## src/rtl/imem_loader.sv

```systemverilog
`timescale 1ns/1ps
// imem_loader: byte-stream program loader for the writable instruction memory.
// A stream carries one length byte (word count N), then 4*N little-endian data bytes.
// Each complete word is written to consecutive word addresses starting at 0.
// cpu_hold keeps the processor stalled while a load is in progress or after a failed load.
// Optional feature macro: IMEM_LOADER_CHECKSUM_EN adds a trailing XOR checksum byte.
module imem_loader #(
  parameter int DEPTH = 64,
  parameter int AW    = 6
) (
  input  logic          clk,
  input  logic          reset,
  input  logic          start,
  input  logic          in_valid,
  input  logic [7:0]    in_data,
  output logic          in_ready,
  output logic          mem_we,
  output logic [AW-1:0] mem_addr,
  output logic [31:0]   mem_wdata,
  output logic          cpu_hold,
  output logic          done,
  output logic          err
);

  typedef enum logic [2:0] {
    S_IDLE = 3'd0,
    S_LEN  = 3'd1,
    S_DATA = 3'd2,
    S_CHK  = 3'd3,
    S_DONE = 3'd4
  } state_t;

  state_t        state_q;
  logic          in_ready_q;
  logic          mem_we_q;
  logic [AW-1:0] mem_addr_q;
  logic [31:0]   mem_wdata_q;
  logic          done_q;
  logic          err_q;

  // Byte lane holds the three lower bytes of the word being assembled;
  // the fourth byte goes straight into the write data.
  logic [1:0]    lane_idx_q;
  logic [23:0]   lane_q;
  logic [AW-1:0] word_idx_q;
  logic [AW-1:0] last_idx_q;
`ifdef IMEM_LOADER_CHECKSUM_EN
  logic [7:0]    chk_q;
`endif

  // Combinational helpers derived from registered state and the current byte.
  logic          accept_d;
  logic          len_bad_d;
  logic          last_word_d;
  logic [31:0]   word_d;
  logic [AW-1:0] last_idx_d;

  assign accept_d    = in_valid && in_ready_q;
  assign len_bad_d   = (in_data == 8'd0) || ({1'b0, in_data} > 9'(DEPTH));
  assign last_word_d = (word_idx_q == last_idx_q);
  assign word_d      = {in_data, lane_q};
  assign last_idx_d  = AW'(in_data - 8'd1);

  // Loader FSM: stream parsing, word assembly, memory write strobe and status flags.
  always_ff @(posedge clk) begin
    if (reset) begin
      state_q     <= S_IDLE;
      in_ready_q  <= 1'b0;
      mem_we_q    <= 1'b0;
      mem_addr_q  <= '0;
      mem_wdata_q <= '0;
      done_q      <= 1'b0;
      err_q       <= 1'b0;
      lane_idx_q  <= '0;
      lane_q      <= '0;
      word_idx_q  <= '0;
      last_idx_q  <= '0;
`ifdef IMEM_LOADER_CHECKSUM_EN
      chk_q       <= '0;
`endif
    end else begin
      // Strobes default low; they are raised for a single cycle below.
      mem_we_q <= 1'b0;
      done_q   <= 1'b0;

      case (state_q)
        S_IDLE: begin
          in_ready_q <= 1'b0;
          if (start) begin
            state_q    <= S_LEN;
            in_ready_q <= 1'b1;
            err_q      <= 1'b0;
            lane_idx_q <= '0;
            lane_q     <= '0;
            word_idx_q <= '0;
`ifdef IMEM_LOADER_CHECKSUM_EN
            chk_q      <= '0;
`endif
          end
        end

        S_LEN: begin
          if (accept_d) begin
`ifdef IMEM_LOADER_CHECKSUM_EN
            chk_q <= in_data;
`endif
            if (len_bad_d) begin
              // Illegal word count: abort without touching memory.
              err_q      <= 1'b1;
              done_q     <= 1'b1;
              in_ready_q <= 1'b0;
              state_q    <= S_DONE;
            end else begin
              last_idx_q <= last_idx_d;
              state_q    <= S_DATA;
            end
          end
        end

        S_DATA: begin
          if (accept_d) begin
`ifdef IMEM_LOADER_CHECKSUM_EN
            chk_q <= chk_q ^ in_data;
`endif
            lane_idx_q <= lane_idx_q + 2'd1;
            case (lane_idx_q)
              2'd0:    lane_q[7:0]   <= in_data;
              2'd1:    lane_q[15:8]  <= in_data;
              2'd2:    lane_q[23:16] <= in_data;
              default: lane_q        <= lane_q;
            endcase
            if (lane_idx_q == 2'd3) begin
              // Fourth byte completes the word; write it next cycle while
              // the stream keeps flowing.
              mem_we_q    <= 1'b1;
              mem_addr_q  <= word_idx_q;
              mem_wdata_q <= word_d;
              word_idx_q  <= word_idx_q + AW'(1);
              if (last_word_d) begin
`ifdef IMEM_LOADER_CHECKSUM_EN
                state_q <= S_CHK;
`else
                in_ready_q <= 1'b0;
                done_q     <= 1'b1;
                state_q    <= S_DONE;
`endif
              end
            end
          end
        end

`ifdef IMEM_LOADER_CHECKSUM_EN
        S_CHK: begin
          if (accept_d) begin
            // Words are already in memory; a bad checksum only keeps the CPU held.
            if (in_data != chk_q) begin
              err_q <= 1'b1;
            end
            in_ready_q <= 1'b0;
            done_q     <= 1'b1;
            state_q    <= S_DONE;
          end
        end
`endif

        S_DONE: begin
          in_ready_q <= 1'b0;
          state_q    <= S_IDLE;
        end

        default: begin
          in_ready_q <= 1'b0;
          state_q    <= S_IDLE;
        end
      endcase
    end
  end

  assign in_ready  = in_ready_q;
  assign mem_we    = mem_we_q;
  assign mem_addr  = mem_addr_q;
  assign mem_wdata = mem_wdata_q;
  assign done      = done_q;
  assign err       = err_q;
  assign cpu_hold  = (state_q != S_IDLE) || err_q;

endmodule

```

## config.mk

```make
export PLATFORM = asap7
export DESIGN_NAME = imem_loader
export DESIGN_NICKNAME = d
export VERILOG_FILES = /design/src/rtl/imem_loader.sv
export SDC_FILE = /design/constraint.sdc
export NUM_CORES = 1
export LEC_CHECK = 0
export BUFFER_PORTS_ARGS = -buffer_cell BUFx2_ASAP7_75t_R
export CAP_MARGIN = 20
export CELL_PAD_IN_SITES_DETAIL_PLACEMENT = 0
export CELL_PAD_IN_SITES_GLOBAL_PLACEMENT = 2
export CORE_MARGIN = 1
export CORE_UTILIZATION = 25
export CORNER = TC
export CTS_CLUSTER_DIAMETER = 20
export DETAILED_ROUTE_END_ITERATION = 12
export PLACE_DENSITY = 0.55
export SYNTH_ARGS = -nofsm -noshare
export SYNTH_HDL_FRONTEND = slang
export SYNTH_SLANG_ARGS = --single-unit
```

## constraint.sdc

```tcl
# times in ps, capacitances in fF
create_clock -name clk -period 540 [get_ports clk]
set_input_delay 27 -clock clk [delete_from_list [all_inputs] [get_ports clk]]
set_output_delay 27 -clock clk [all_outputs]
set_load 1 [all_outputs]
```

==> impl_table.tex, run 1 <==
\begin{tabular}{lr}
\hline
Metric & Value \\
\hline
\multicolumn{2}{l}{\textbf{Min path}} \\
\quad Hold-critical path endpoint & lane\_q[7] \\
\quad Number of cells on the worst hold path & 3 \\
\quad Worst hold-check path type & in2reg \\
\quad Startpoint of the most critical hold path & in\_data[7] \\
\multicolumn{2}{l}{\textbf{Placed design}} \\
\quad Worst-case setup slack after placement & 222 ps \\
\quad IO buf count & 54 \\
\quad Total placed instance area & 59.1 um2 \\
\quad DPL Wire Length & 789 um \\
\quad Number of instances in the placed design & 551 \\
\quad Routability-driven placement congestion ratio & 0.539 \\
\multicolumn{2}{l}{\textbf{Timing}} \\
\quad Final WS setup & 215 ps \\
\quad RSZ-0062 raised after global routing & false \\
\quad Maximum achievable frequency & 3.08 GHz \\
\quad TNS Setup & 0 ps \\
\quad Number of max-slew violations in the final report & 0 \\
\quad Relative slew slack & 33.6\% \\
\quad Count of endpoints failing setup in the final report & 0 \\
\quad Worst Max-Slew Pin Slew & 212 ps \\
\quad Final Hold Violating Endpoints & 0 \\
\quad Tcrit/Tclk final & 60.2\% \\
\quad Final critical-path required period & 325 ps \\
\quad Min Hold Slack & 5.50 ps \\
\quad Post-Route Skew & 4.11 ps \\
\multicolumn{2}{l}{\textbf{CTS}} \\
\quad TritonCTS Sinks & 83 \\
\quad CTS tree & built \\
\quad Root Buffer Master & BUFx4\_ASAP7\_75t\_R \\
\quad Total clock buffers created by CTS & 9 \\
\quad Number of H-tree levels & 3 \\
\quad Post-CTS resize count & 0 \\
\quad Max Root-Sink Buffers & 2 \\
\quad Clock-pin transition on the worst setup and hold timing paths & 24 ps \\
\quad Clock network latency to the later pin of the worst-skew pair & 64 ps \\
\quad Number of post-CTS setup repair buffers & 0 \\
\quad CTS Hold Buffers Added & 2 \\
\multicolumn{2}{l}{\textbf{Critical path}} \\
\quad Worst setup slack for register-to-register paths & 215 ps \\
\quad Startpoint of the worst setup timing path & state\_q[1] \\
\quad Crit Path Category & reg2reg \\
\quad Critical register-to-register path endpoint & mem\_addr[3] \\
\quad Worst flop-to-flop path startpoint & state\_q[1] \\
\quad Arrival time at the worst endpoint & 385 ps \\
\quad Required time worst endpoint & 600 ps \\
\quad Crit Path Max Fanout & 26 \\
\quad Worst Setup End Kind & register \\
\quad Worst Reg2Reg Path Length in Cells & 6 \\
\quad Critical path launch point type & register \\
\multicolumn{2}{l}{\textbf{Global route}} \\
\quad Maximum number of pins on one net before global-route repair & 73 \\
\quad Wire length of the first global-routing pass & 1750 um \\
\quad Via count of the first global-routing pass & 3352 \\
\quad Congestion Overflow GR & 0 \\
\quad Overall fraction of global-route tracks in use & 5.03\% \\
\multicolumn{2}{l}{\textbf{Route}} \\
\quad Total via count after detailed routing & 3538 \\
\quad DRC marker count from the first detailed-route iteration & 115 \\
\quad Via-to-Cell Ratio & 6.23 \\
\quad Number of search-and-repair iterations in the first detailed-routing pass & 3 \\
\quad DRC violations left & 0 \\
\quad M2 WL & 538 um \\
\quad Number of nets with antenna violations after detailed routing & 0 \\
\quad Total wire length & 1130 um \\
\quad Detail-routed net length per standard cell & 1.98 um \\
\quad Amount of wire on M4 after detailed routing & 60 um \\
\quad Total M3 wirelength after detailed routing & 489 um \\
\multicolumn{2}{l}{\textbf{Yosys}} \\
\quad Synthesized instance count & 411 \\
\quad Netlist cell types & 30 \\
\quad Number of nets in the synthesized netlist & 423 \\
\quad Syn Std Cell Area & 53.9 um2 \\
\quad Simple-gate share of the synthesized area & 19.3\% \\
\quad Xor/xnor cell area share of the yosys netlist & 3.28\% \\
\quad Share of the yosys chip area belonging to registers & 44.9\% \\
\quad Fraction of the mapped netlist area in compound gates & 23.0\% \\
\quad Seq cells post-synth & 83 \\
\quad Yosys warning count & 1 \\
\quad Synth Area per Inst & 0.131 um2 \\
\quad Adder-cell area share of the yosys netlist & 0\% \\
\quad Dominant combinational cell family by area after synthesis & compound AO/OA/AOI/OAI gates \\
\multicolumn{2}{l}{\textbf{Power}} \\
\quad Power density of the placed cells & 5550 mW/mm2 \\
\quad Worst vdd ir & 1.05 mV \\
\quad Final Total Pwr & 0.338 mW \\
\quad Leakage dissipation & 56.4 nW \\
\multicolumn{2}{l}{\textbf{Layout}} \\
\quad Final nets & 468 \\
\quad Antenna diode instance count & 0 \\
\quad Layout cell share with drive strength beyond 1 & 37.4\% \\
\quad Commonest cells after routing, fill and taps aside & DFFHQNx1\_ASAP7\_75t\_R, INVx1\_ASAP7\_75t\_R, OA211x2\_ASAP7\_75t\_R \\
\quad Synthesis-to-layout area growth & 13.1\% \\
\quad Final standard cell utilization of the core & 28.5\% \\
\quad Fill cell instance count of the final layout & 1022 \\
\quad Total non-filler cell area in the finished layout & 60.9 um2 \\
\quad Fin cells & 568 \\
\quad Leading cell type in the layout, fill and taps excluded & DFFHQNx1\_ASAP7\_75t\_R \\
\multicolumn{2}{l}{\textbf{Status}} \\
\quad Run status & finished, final reports clean \\
\multicolumn{2}{l}{\textbf{Die}} \\
\quad Vert. Die Dim & 16.7 um \\
\quad Die width & 16.7 um \\
\quad Ports & 55 \\
\quad Die Outline Area & 278 um2 \\
\quad Initial Util & 25.2\% \\
\quad Number of cell rows & 54 \\
\quad Area of the placeable core & 213 um2 \\
\multicolumn{2}{l}{\textbf{Job}} \\
\quad Max Cap Violations & 0 \\
\hline
\end{tabular}
where the power goes:
part | total (mW) | internal, mW | switching [mW]
Combinational | 0.0354 | 0.0153 | 0.0201
Sequential | 0.191 | 0.188 | 0.00332
Clock | 0.111 | 0.0516 | 0.0598
logic make-up (layout without fill, tap and decap cells):
family	count (synthesis)	count (layout)
AND/OR/NAND/NOR	114	114
buffers and inverters	94	143
flip-flops	83	83
XOR/XNOR	11	11
AO/OA/AOI/OAI	109	109
synthesized netlist by cell type:
master / number / area (um2)
AND5x1_ASAP7_75t_R: 3 / 0.350
NAND2x2_ASAP7_75t_R: 1 / 0.146
AO32x1_ASAP7_75t_R: 1 / 0.117
OR3x1_ASAP7_75t_R: 14 / 1.22
DFFHQNx1_ASAP7_75t_R: 83 / 24.2
XOR2x2_ASAP7_75t_R: 3 / 0.481
OA31x2_ASAP7_75t_R: 1 / 0.219
INVx1_ASAP7_75t_R: 68 / 2.97
BUFx2_ASAP7_75t_R: 17 / 1.24
AND4x1_ASAP7_75t_R: 4 / 0.408
AND2x2_ASAP7_75t_R: 9 / 0.787
NAND2x1_ASAP7_75t_R: 46 / 4.02
AND3x1_ASAP7_75t_R: 17 / 1.49
OR4x1_ASAP7_75t_R: 2 / 0.204
XNOR2x2_ASAP7_75t_R: 8 / 1.28
NOR2x1_ASAP7_75t_R: 6 / 0.525
OR2x2_ASAP7_75t_R: 9 / 0.787
AO31x2_ASAP7_75t_R: 1 / 0.233
AO21x1_ASAP7_75t_R: 28 / 2.45
OA21x2_ASAP7_75t_R: 1 / 0.102
INVx2_ASAP7_75t_R: 1 / 0.0583
OR5x1_ASAP7_75t_R: 1 / 0.117
BUFx4f_ASAP7_75t_R: 1 / 0.117
AOI211x1_ASAP7_75t_R: 5 / 0.875
BUFx6f_ASAP7_75t_R: 2 / 0.292
NOR3x1_ASAP7_75t_R: 2 / 0.321
OA211x2_ASAP7_75t_R: 63 / 7.35
OAI21x1_ASAP7_75t_R: 6 / 0.700
AOI21x1_ASAP7_75t_R: 3 / 0.350
BUFx3_ASAP7_75t_R: 5 / 0.437
routing by layer:
metal	vias up	track usage [%]	part of all wire [%]
M2	1908	12.3	48
M1	1469	-	-
M4	39	1.81	5.3
M5	0	1.83	3.2
M3	122	8.86	43
M6	0	0	0
M7	-	0	0
sequential cells by signal, summed over array words and instances, names as in the netlist:
register and cells:
state_q 3, done 1, lane_q 24, mem_wdata 32, mem_we 1, in_ready 1, last_idx_q 6, mem_addr 6
err 1, word_idx_q 6, lane_idx_q 2
area by class of cell:
cell class | count | area, um2 | area share, %
Multi-Input combinational cell | 234 | 24.5 | 40.3
Sequential cell | 83 | 24.2 | 39.7
Timing Repair Buffer | 59 | 4.34 | 7.13
Tap cell | 108 | 3.15 | 5.17
Inverter | 69 | 3.05 | 5.00
Clock buffer | 14 | 1.55 | 2.54
Clock inverter | 1 | 0.0729 | 0.120
worst max-delay path: stages (launching register included):
cell	delay, ps
DFFHQNx1_ASAP7_75t_R	79
INVx2_ASAP7_75t_R	31
AND2x2_ASAP7_75t_R	59
AND3x1_ASAP7_75t_R	41
BUFx3_ASAP7_75t_R	40
NAND2x1_ASAP7_75t_R	15
OA211x2_ASAP7_75t_R	38
worst max path at each step:
stage | to | depth (start not counted) | slack (ps)
2_1_floorplan | lane_q[1] | 6 | 264
3_3_place_gp | mem_wdata[30] | 5 | 226
3_5_place_dp | mem_addr[2] | 5 | 222
4_1_cts | mem_addr[3] | 6 | 218
5_1_grt | mem_addr[1] | 6 | 201
6_report | mem_addr[3] | 6 | 215
Note: power is estimated with default switching activity, not from simulation.
==> inputs of run 2 (changes only) <==
- clock period: 540 -> 320 ps (I/O delays scaled with it)
==> impl_table.tex, run 2 (same netlist as run 1, synthesis figures left out) <==
\begin{tabular}{lr}
\hline
Metric & Value \\
\hline
\multicolumn{2}{l}{\textbf{CTS}} \\
\quad Total clock buffers created by CTS & 9 (unchanged) \\
\quad Clock-pin transition on the worst setup and hold timing paths & 27 ps (+3 ps) \\
\quad Clock network latency to the later pin of the worst-skew pair & 66 ps (+2 ps) \\
\quad CTS tree & built \\
\quad Number of H-tree levels & 3 (unchanged) \\
\quad Root Buffer Master & BUFx4\_ASAP7\_75t\_R \\
\quad TritonCTS Sinks & 83 (unchanged) \\
\quad Max Root-Sink Buffers & 2 (unchanged) \\
\multicolumn{2}{l}{\textbf{Global route}} \\
\quad Overall fraction of global-route tracks in use & 5.27\% (+0.24 points) \\
\quad Congestion Overflow GR & 0 (unchanged) \\
\quad Maximum number of pins on one net before global-route repair & 47 (-36\%) \\
\quad Wire length of the first global-routing pass & 1830 um (+4.3\%) \\
\quad Via count of the first global-routing pass & 3403 (+1.5\%) \\
\multicolumn{2}{l}{\textbf{Route}} \\
\quad Number of nets with antenna violations after detailed routing & 0 (unchanged) \\
\quad Total wire length & 1190 um (+5.4\%) \\
\quad Number of search-and-repair iterations in the first detailed-routing pass & 3 (unchanged) \\
\quad Total via count after detailed routing & 3664 (+3.6\%) \\
\quad Via-to-Cell Ratio & 6.28 (+0.90\%) \\
\quad DRC violations left & 0 (unchanged) \\
\quad DRC marker count from the first detailed-route iteration & 97 (-16\%) \\
\quad Detail-routed net length per standard cell & 2.03 um (+2.7\%) \\
\multicolumn{2}{l}{\textbf{Layout}} \\
\quad Commonest cells after routing, fill and taps aside & DFFHQNx1\_ASAP7\_75t\_R, INVx1\_ASAP7\_75t\_R, OA211x2\_ASAP7\_75t\_R \\
\quad Fin cells & 583 (+2.6\%) \\
\quad Synthesis-to-layout area growth & 15.6\% \\
\quad Number of flip-flops in the largest register & 32 (unchanged) \\
\quad Final nets & 482 (+3.0\%) \\
\quad Leading cell type in the layout, fill and taps excluded & DFFHQNx1\_ASAP7\_75t\_R \\
\quad Layout cell share with drive strength beyond 1 & 39.4\% (+2.0 points) \\
\quad Antenna diode instance count & 0 (unchanged) \\
\multicolumn{2}{l}{\textbf{Job}} \\
\quad Max Cap Violations & 0 (unchanged) \\
\multicolumn{2}{l}{\textbf{Placed design}} \\
\quad Worst-case setup slack after placement & 43.0 ps (-179 ps) \\
\quad IO buf count & 54 (unchanged) \\
\quad Routability-driven placement congestion ratio & 0.526 (-2.4\%) \\
\quad Number of instances in the placed design & 559 (+1.5\%) \\
\quad DPL Wire Length & 818 um (+3.7\%) \\
\multicolumn{2}{l}{\textbf{Die}} \\
\quad Initial Util & 25.2\% (unchanged) \\
\quad Ports & 55 (unchanged) \\
\quad Number of cell rows & 54 (unchanged) \\
\quad Area of the placeable core & 213 um2 (unchanged) \\
\quad Die width & 16.7 um (unchanged) \\
\quad Die Outline Area & 278 um2 (unchanged) \\
\quad Vert. Die Dim & 16.7 um (unchanged) \\
\multicolumn{2}{l}{\textbf{Critical path}} \\
\quad Arrival time at the worst endpoint & 344 ps (-41 ps) \\
\quad Critical path launch point type & register \\
\quad Crit Path Max Fanout & 8 (-69\%) \\
\quad Worst Setup End Kind & register \\
\quad Crit Path Category & reg2reg \\
\quad Required time worst endpoint & 381 ps (-218 ps) \\
\multicolumn{2}{l}{\textbf{Power}} \\
\quad Leakage dissipation & 58.2 nW (+3.2\%) \\
\quad Power density of the placed cells & 9300 mW/mm2 (+68\%) \\
\quad Worst vdd ir & 2.05 mV (+95\%) \\
\multicolumn{2}{l}{\textbf{Status}} \\
\quad Run status & finished, final reports clean \\
\multicolumn{2}{l}{\textbf{Timing}} \\
\quad Final critical-path required period & 282 ps (-42.5 ps) \\
\quad Final Hold Violating Endpoints & 0 (unchanged) \\
\quad RSZ-0062 raised after global routing & false \\
\quad Post-Route Skew & 5.22 ps (+1.10 ps) \\
\quad Number of max-slew violations in the final report & 0 (unchanged) \\
\quad Count of endpoints failing setup in the final report & 0 (unchanged) \\
\quad TNS Setup & 0 ps (unchanged) \\
\quad Final WS setup & 37.6 ps (-177 ps) \\
\quad Relative slew slack & 68.3\% (+35 points) \\
\quad Maximum achievable frequency & 3.54 GHz (+15\%) \\
\quad Tcrit/Tclk final & 88.3\% (+28 points) \\
\quad Worst Max-Slew Pin Slew & 101 ps (-111 ps) \\
\multicolumn{2}{l}{\textbf{Min path}} \\
\quad Worst hold-check path type & in2reg \\
\hline
\end{tabular}
-- run 2: changes by cell type in the layout (fill, tap and decap cells not counted) --
cell / change
BUFx10_ASAP7_75t_R: -1
BUFx2_ASAP7_75t_R: +3
BUFx3_ASAP7_75t_R: +5
BUFx4f_ASAP7_75t_R: +1
BUFx6f_ASAP7_75t_R: +3
INVx3_ASAP7_75t_R: +2
INVx5_ASAP7_75t_R: +2
-- run 2: critical path, cell delays in order, from the launching register on --
cell and delay, ps:
DFFHQNx1_ASAP7_75t_R 82, INVx2_ASAP7_75t_R 30, OA211x2_ASAP7_75t_R 48, OR3x1_ASAP7_75t_R 51
AO21x1_ASAP7_75t_R 30, OA211x2_ASAP7_75t_R 34
-- run 2: stage by stage --
step | power (mW) | instance area (um2) | utilization (%) | hold slack [ps]
2_1_floorplan | 0.385 | 53.9 | - | 26.4
3_3_place_gp | 0.399 | 60.0 | 28.1 | 49.6
3_5_place_dp | 0.398 | 60.0 | 28.1 | 50.0
4_1_cts | 0.584 | 62.2 | 29.1 | 0.894
5_1_grt | 0.597 | 62.3 | 29.2 | 0.609
6_report | 0.579 | 62.3 | 29.2 | 4.81
-- run 2: metal layers --
layer	share of wire, %	wire length (um)	GRT usage, %
M2	48	564	12.8
M3	44	524	9.43
M4	5.6	66	2.07
M5	2.5	30	1.63
M6	0	0	0
M7	0	0	0
-- run 2: cell type report --
class                           instances  area [um2]
Fill cell                            1031         151
Multi-Input combinational cell        234        24.5
Sequential cell                        83        24.2
Timing Repair Buffer                   73        5.66
Tap cell                              108        3.15
Inverter                               69        3.05
Clock buffer                           11        1.24
Clock inverter                          5       0.423
-- run 2: what timing repair did --
action                    CTS  global route
setup buffers               0             0
hold buffers                7             1
resized for setup           0             0
hold endpoints to repair   10             1
-- run 2: final timing paths --
kind / from / to / slack, ps / cells past startpoint
max: state_q[1] / lane_q[15] / 38 / 5
min: in_data[5] / lane_q[5] / 5 / 3
max reg2reg: state_q[1] / lane_q[15] / 38 / 5
min reg2reg: last_idx_q[0] / last_idx_q[0] / 62 / 1
-- run 2: power breakdown --
group	internal, mW	switching, mW	total (mW)
registers	0.317	0.00553	0.322
clock network	0.0772	0.115	0.193
logic	0.0288	0.0351	0.0639
total	0.423	0.156	0.579
==> inputs of run 3 (changes only) <==
- BUFFER_PORTS_ARGS: -buffer_cell BUFx2_ASAP7_75t_R -> -buffer_cell BUFx4_ASAP7_75t_R
==> impl_table.tex, run 3 (same netlist as run 1, synthesis figures left out) <==
\begin{tabular}{lr}
\hline
Metric & Value \\
\hline
\multicolumn{2}{l}{\textbf{Status}} \\
\quad Run status & finished, final reports clean \\
\multicolumn{2}{l}{\textbf{Timing}} \\
\quad Final WS setup & 31.1 ps (-6.52 ps) \\
\quad TNS Setup & 0 ps (unchanged) \\
\quad Number of max-slew violations in the final report & 0 (unchanged) \\
\quad Count of endpoints failing setup in the final report & 0 (unchanged) \\
\quad Final critical-path required period & 289 ps (+6.52 ps) \\
\quad RSZ-0062 raised after global routing & false \\
\quad Relative slew slack & 68.9\% (+0.59 points) \\
\quad Worst Max-Slew Pin Slew & 99.5 ps (-1.87 ps) \\
\quad Tcrit/Tclk final & 90.3\% (+2.0 points) \\
\quad Maximum achievable frequency & 3.46 GHz (-2.3\%) \\
\quad Post-Route Skew & 4.14 ps (-1.08 ps) \\
\quad Final Hold Violating Endpoints & 0 (unchanged) \\
\multicolumn{2}{l}{\textbf{Min path}} \\
\quad Hold-critical path endpoint & lane\_q[3] \\
\quad Startpoint of the most critical hold path & in\_data[3] \\
\quad Worst hold-check path type & in2reg \\
\quad Number of cells on the worst hold path & 3 (unchanged) \\
\multicolumn{2}{l}{\textbf{Route}} \\
\quad Amount of wire on M4 after detailed routing & 56 um (-15\%) \\
\quad DRC marker count from the first detailed-route iteration & 135 (+39\%) \\
\quad Total wire length & 1180 um (-0.84\%) \\
\quad Total M3 wirelength after detailed routing & 533 um (+1.7\%) \\
\quad Number of nets with antenna violations after detailed routing & 0 (unchanged) \\
\quad Via-to-Cell Ratio & 6.20 (-1.4\%) \\
\quad Total via count after detailed routing & 3588 (-2.1\%) \\
\quad M2 WL & 553 um (-2.0\%) \\
\quad Detail-routed net length per standard cell & 2.03 um (-0.16\%) \\
\quad Number of search-and-repair iterations in the first detailed-routing pass & 3 (unchanged) \\
\quad DRC violations left & 0 (unchanged) \\
\quad Top metal layer carrying routed signals & M5 \\
\multicolumn{2}{l}{\textbf{Placed design}} \\
\quad DPL Wire Length & 814 um (-0.49\%) \\
\quad Worst-case setup slack after placement & 33.5 ps (-9.52 ps) \\
\quad IO buf count & 54 (unchanged) \\
\quad Routability-driven placement congestion ratio & 0.523 (-0.49\%) \\
\multicolumn{2}{l}{\textbf{Die}} \\
\quad Ports & 55 (unchanged) \\
\quad Area of the placeable core & 213 um2 (unchanged) \\
\quad Number of cell rows & 54 (unchanged) \\
\quad Vert. Die Dim & 16.7 um (unchanged) \\
\quad Die Outline Area & 278 um2 (unchanged) \\
\quad Initial Util & 25.2\% (unchanged) \\
\quad Die width & 16.7 um (unchanged) \\
\multicolumn{2}{l}{\textbf{Layout}} \\
\quad Number of flip-flops in the largest register & 32 (unchanged) \\
\quad Layout cell share with drive strength beyond 1 & 38.9\% (-0.51 points) \\
\quad Synthesis-to-layout area growth & 19.2\% \\
\quad Commonest cells after routing, fill and taps aside & DFFHQNx1\_ASAP7\_75t\_R, INVx1\_ASAP7\_75t\_R, OA211x2\_ASAP7\_75t\_R, BUFx4\_ASAP7\_75t\_R, NAND2x1\_ASAP7\_75t\_R \\
\quad Final nets & 478 (-0.83\%) \\
\quad Fill cell instance count of the final layout & 981 (-4.8\%) \\
\quad Antenna diode instance count & 0 (unchanged) \\
\quad Leading cell type in the layout, fill and taps excluded & DFFHQNx1\_ASAP7\_75t\_R \\
\multicolumn{2}{l}{\textbf{Critical path}} \\
\quad Worst Setup End Kind & register \\
\quad Worst-path cell chain & INVx2 > OA211x2 > OR3x1 > AO21x1 > OA211x2 \\
\quad Crit Path Category & reg2reg \\
\quad Critical path buffers and inverters & 1 (unchanged) \\
\quad Largest delay contributor family on the critical path & compound AO/OA/AOI/OAI gates \\
\quad Most frequent CP cell & OA211x2\_ASAP7\_75t\_R \\
\quad Critical register-to-register path endpoint & lane\_q[11] \\
\quad Arrival time at the worst endpoint & 352 ps (+8 ps) \\
\quad Critical Path Slowest Stage Cell & DFFHQNx1\_ASAP7\_75t\_R \\
\quad Critical path launch point type & register \\
\quad Worst setup slack for register-to-register paths & 31 ps (-7 ps) \\
\quad Worst Reg2Reg Path Length in Cells & 5 (unchanged) \\
\quad Worst flop-to-flop path startpoint & state\_q[1] \\
\quad Required time worst endpoint & 383 ps (+2 ps) \\
\quad Number of stages on the worst setup path & 5 (unchanged) \\
\quad Largest stage delay on the critical path & 84 ps (+2 ps) \\
\quad Crit Path Max Fanout & 8 (unchanged) \\
\multicolumn{2}{l}{\textbf{Global route}} \\
\quad Via count of the first global-routing pass & 3353 (-1.5\%) \\
\quad Overall fraction of global-route tracks in use & 5.25\% (-0.018 points) \\
\quad Wire length of the first global-routing pass & 1830 um (+0.44\%) \\
\quad Maximum number of pins on one net before global-route repair & 62 (+32\%) \\
\quad Congestion Overflow GR & 0 (unchanged) \\
\multicolumn{2}{l}{\textbf{Power}} \\
\quad Internal power & 0.482 mW (+14\%) \\
\quad Leakage dissipation & 63.7 nW (+9.5\%) \\
\quad Power density of the placed cells & 9910 mW/mm2 (+6.6\%) \\
\quad Switching portion of total power & 24.2\% (-2.8 points) \\
\quad Net switching power figure & 0.154 mW (-1.4\%) \\
\quad Comb power frac & 10.2\% (-0.8 points) \\
\quad Part of the power in the clock network & 39.1\% (+5.8 points) \\
\quad Worst vdd ir & 2.55 mV (+24\%) \\
\quad Part of the total power dissipated in sequential elements & 50.7\% (-5.0 points) \\
\multicolumn{2}{l}{\textbf{CTS}} \\
\quad Number of H-tree levels & 3 (unchanged) \\
\quad Max Root-Sink Buffers & 2 (unchanged) \\
\quad Clock network latency to the later pin of the worst-skew pair & 65 ps (about the same) \\
\quad CTS tree & built \\
\quad Clock-pin transition on the worst setup and hold timing paths & 26 ps (about the same) \\
\quad Total clock buffers created by CTS & 9 (unchanged) \\
\quad TritonCTS Sinks & 83 (unchanged) \\
\quad Root Buffer Master & BUFx4\_ASAP7\_75t\_R \\
\quad Post-CTS resize count & 0 (unchanged) \\
\multicolumn{2}{l}{\textbf{Job}} \\
\quad Max Cap Violations & 0 (unchanged) \\
\hline
\end{tabular}
## run 3: cell type report
| class | instances | area, um2 | area share (%) |
|---|---|---|---|
| clock buffers | 13 | 2.11 | 3.29 |
| clock inverters | 3 | 0.248 | 0.386 |
| inverters | 69 | 3.05 | 4.75 |
| multi-input cells | 234 | 24.5 | 38.2 |
| flip-flops and latches | 83 | 24.2 | 37.7 |
| well taps | 108 | 3.15 | 4.90 |
| repair buffers | 69 | 6.91 | 10.8 |
## run 3: worst max path at each step
stage	slack [ps]	from	end
floorplan	44	state_q[0]	lane_q[1]
global placement	31	state_q[1]	lane_q[2]
detailed placement	33	state_q[1]	lane_q[11]
CTS	29	state_q[1]	lane_q[11]
global route	22	state_q[1]	lane_q[12]
finish	31	state_q[1]	lane_q[11]
## run 3: power groups by stage
stage	combinational [mW]	clock, mW	sequential (mW)
2_1_floorplan	0.0502	0	0.335
3_3_place_gp	0.0637	0	0.336
3_5_place_dp	0.0632	0	0.336
4_1_cts	0.0654	0.255	0.323
5_1_grt	0.0691	0.265	0.323
6_report	0.0648	0.249	0.322
## run 3: timing repair
action | in CTS | in global routing
setup buffers | 0 | 0
hold buffers | 9 | 1
endpoints found under the hold margin | 11 | 1
## run 3: worst min-delay path: stages
cell and delay [ps]:
BUFx4_ASAP7_75t_R 27, AO21x1_ASAP7_75t_R 24, AND3x1_ASAP7_75t_R 16
## run 3: metrics by stage
stage / total power, mW / util [%] / hold WS (ps) / std cells / cell area (um2)
finish: 0.636 / 30.1 / 3.65 / 579 / 64.2
global route: 0.656 / 30.1 / 0.0128 / 579 / 64.2
detailed placement: 0.399 / 28.6 / 47.9 / 553 / 61.1
CTS: 0.643 / 30.1 / 0.571 / 578 / 64.1
global placement: 0.400 / 28.6 / 47.3 / 553 / 61.1
floorplan: 0.385 / - / 26.4 / 411 / 53.9
## run 3: per-layer routing
metal | vias up | global-route usage [%]
M3 | 107 | 9.43
M5 | 0 | 1.71
M4 | 40 | 1.81
M2 | 1951 | 12.9
M7 | - | 0
M6 | 0 | 0
M1 | 1490 | -
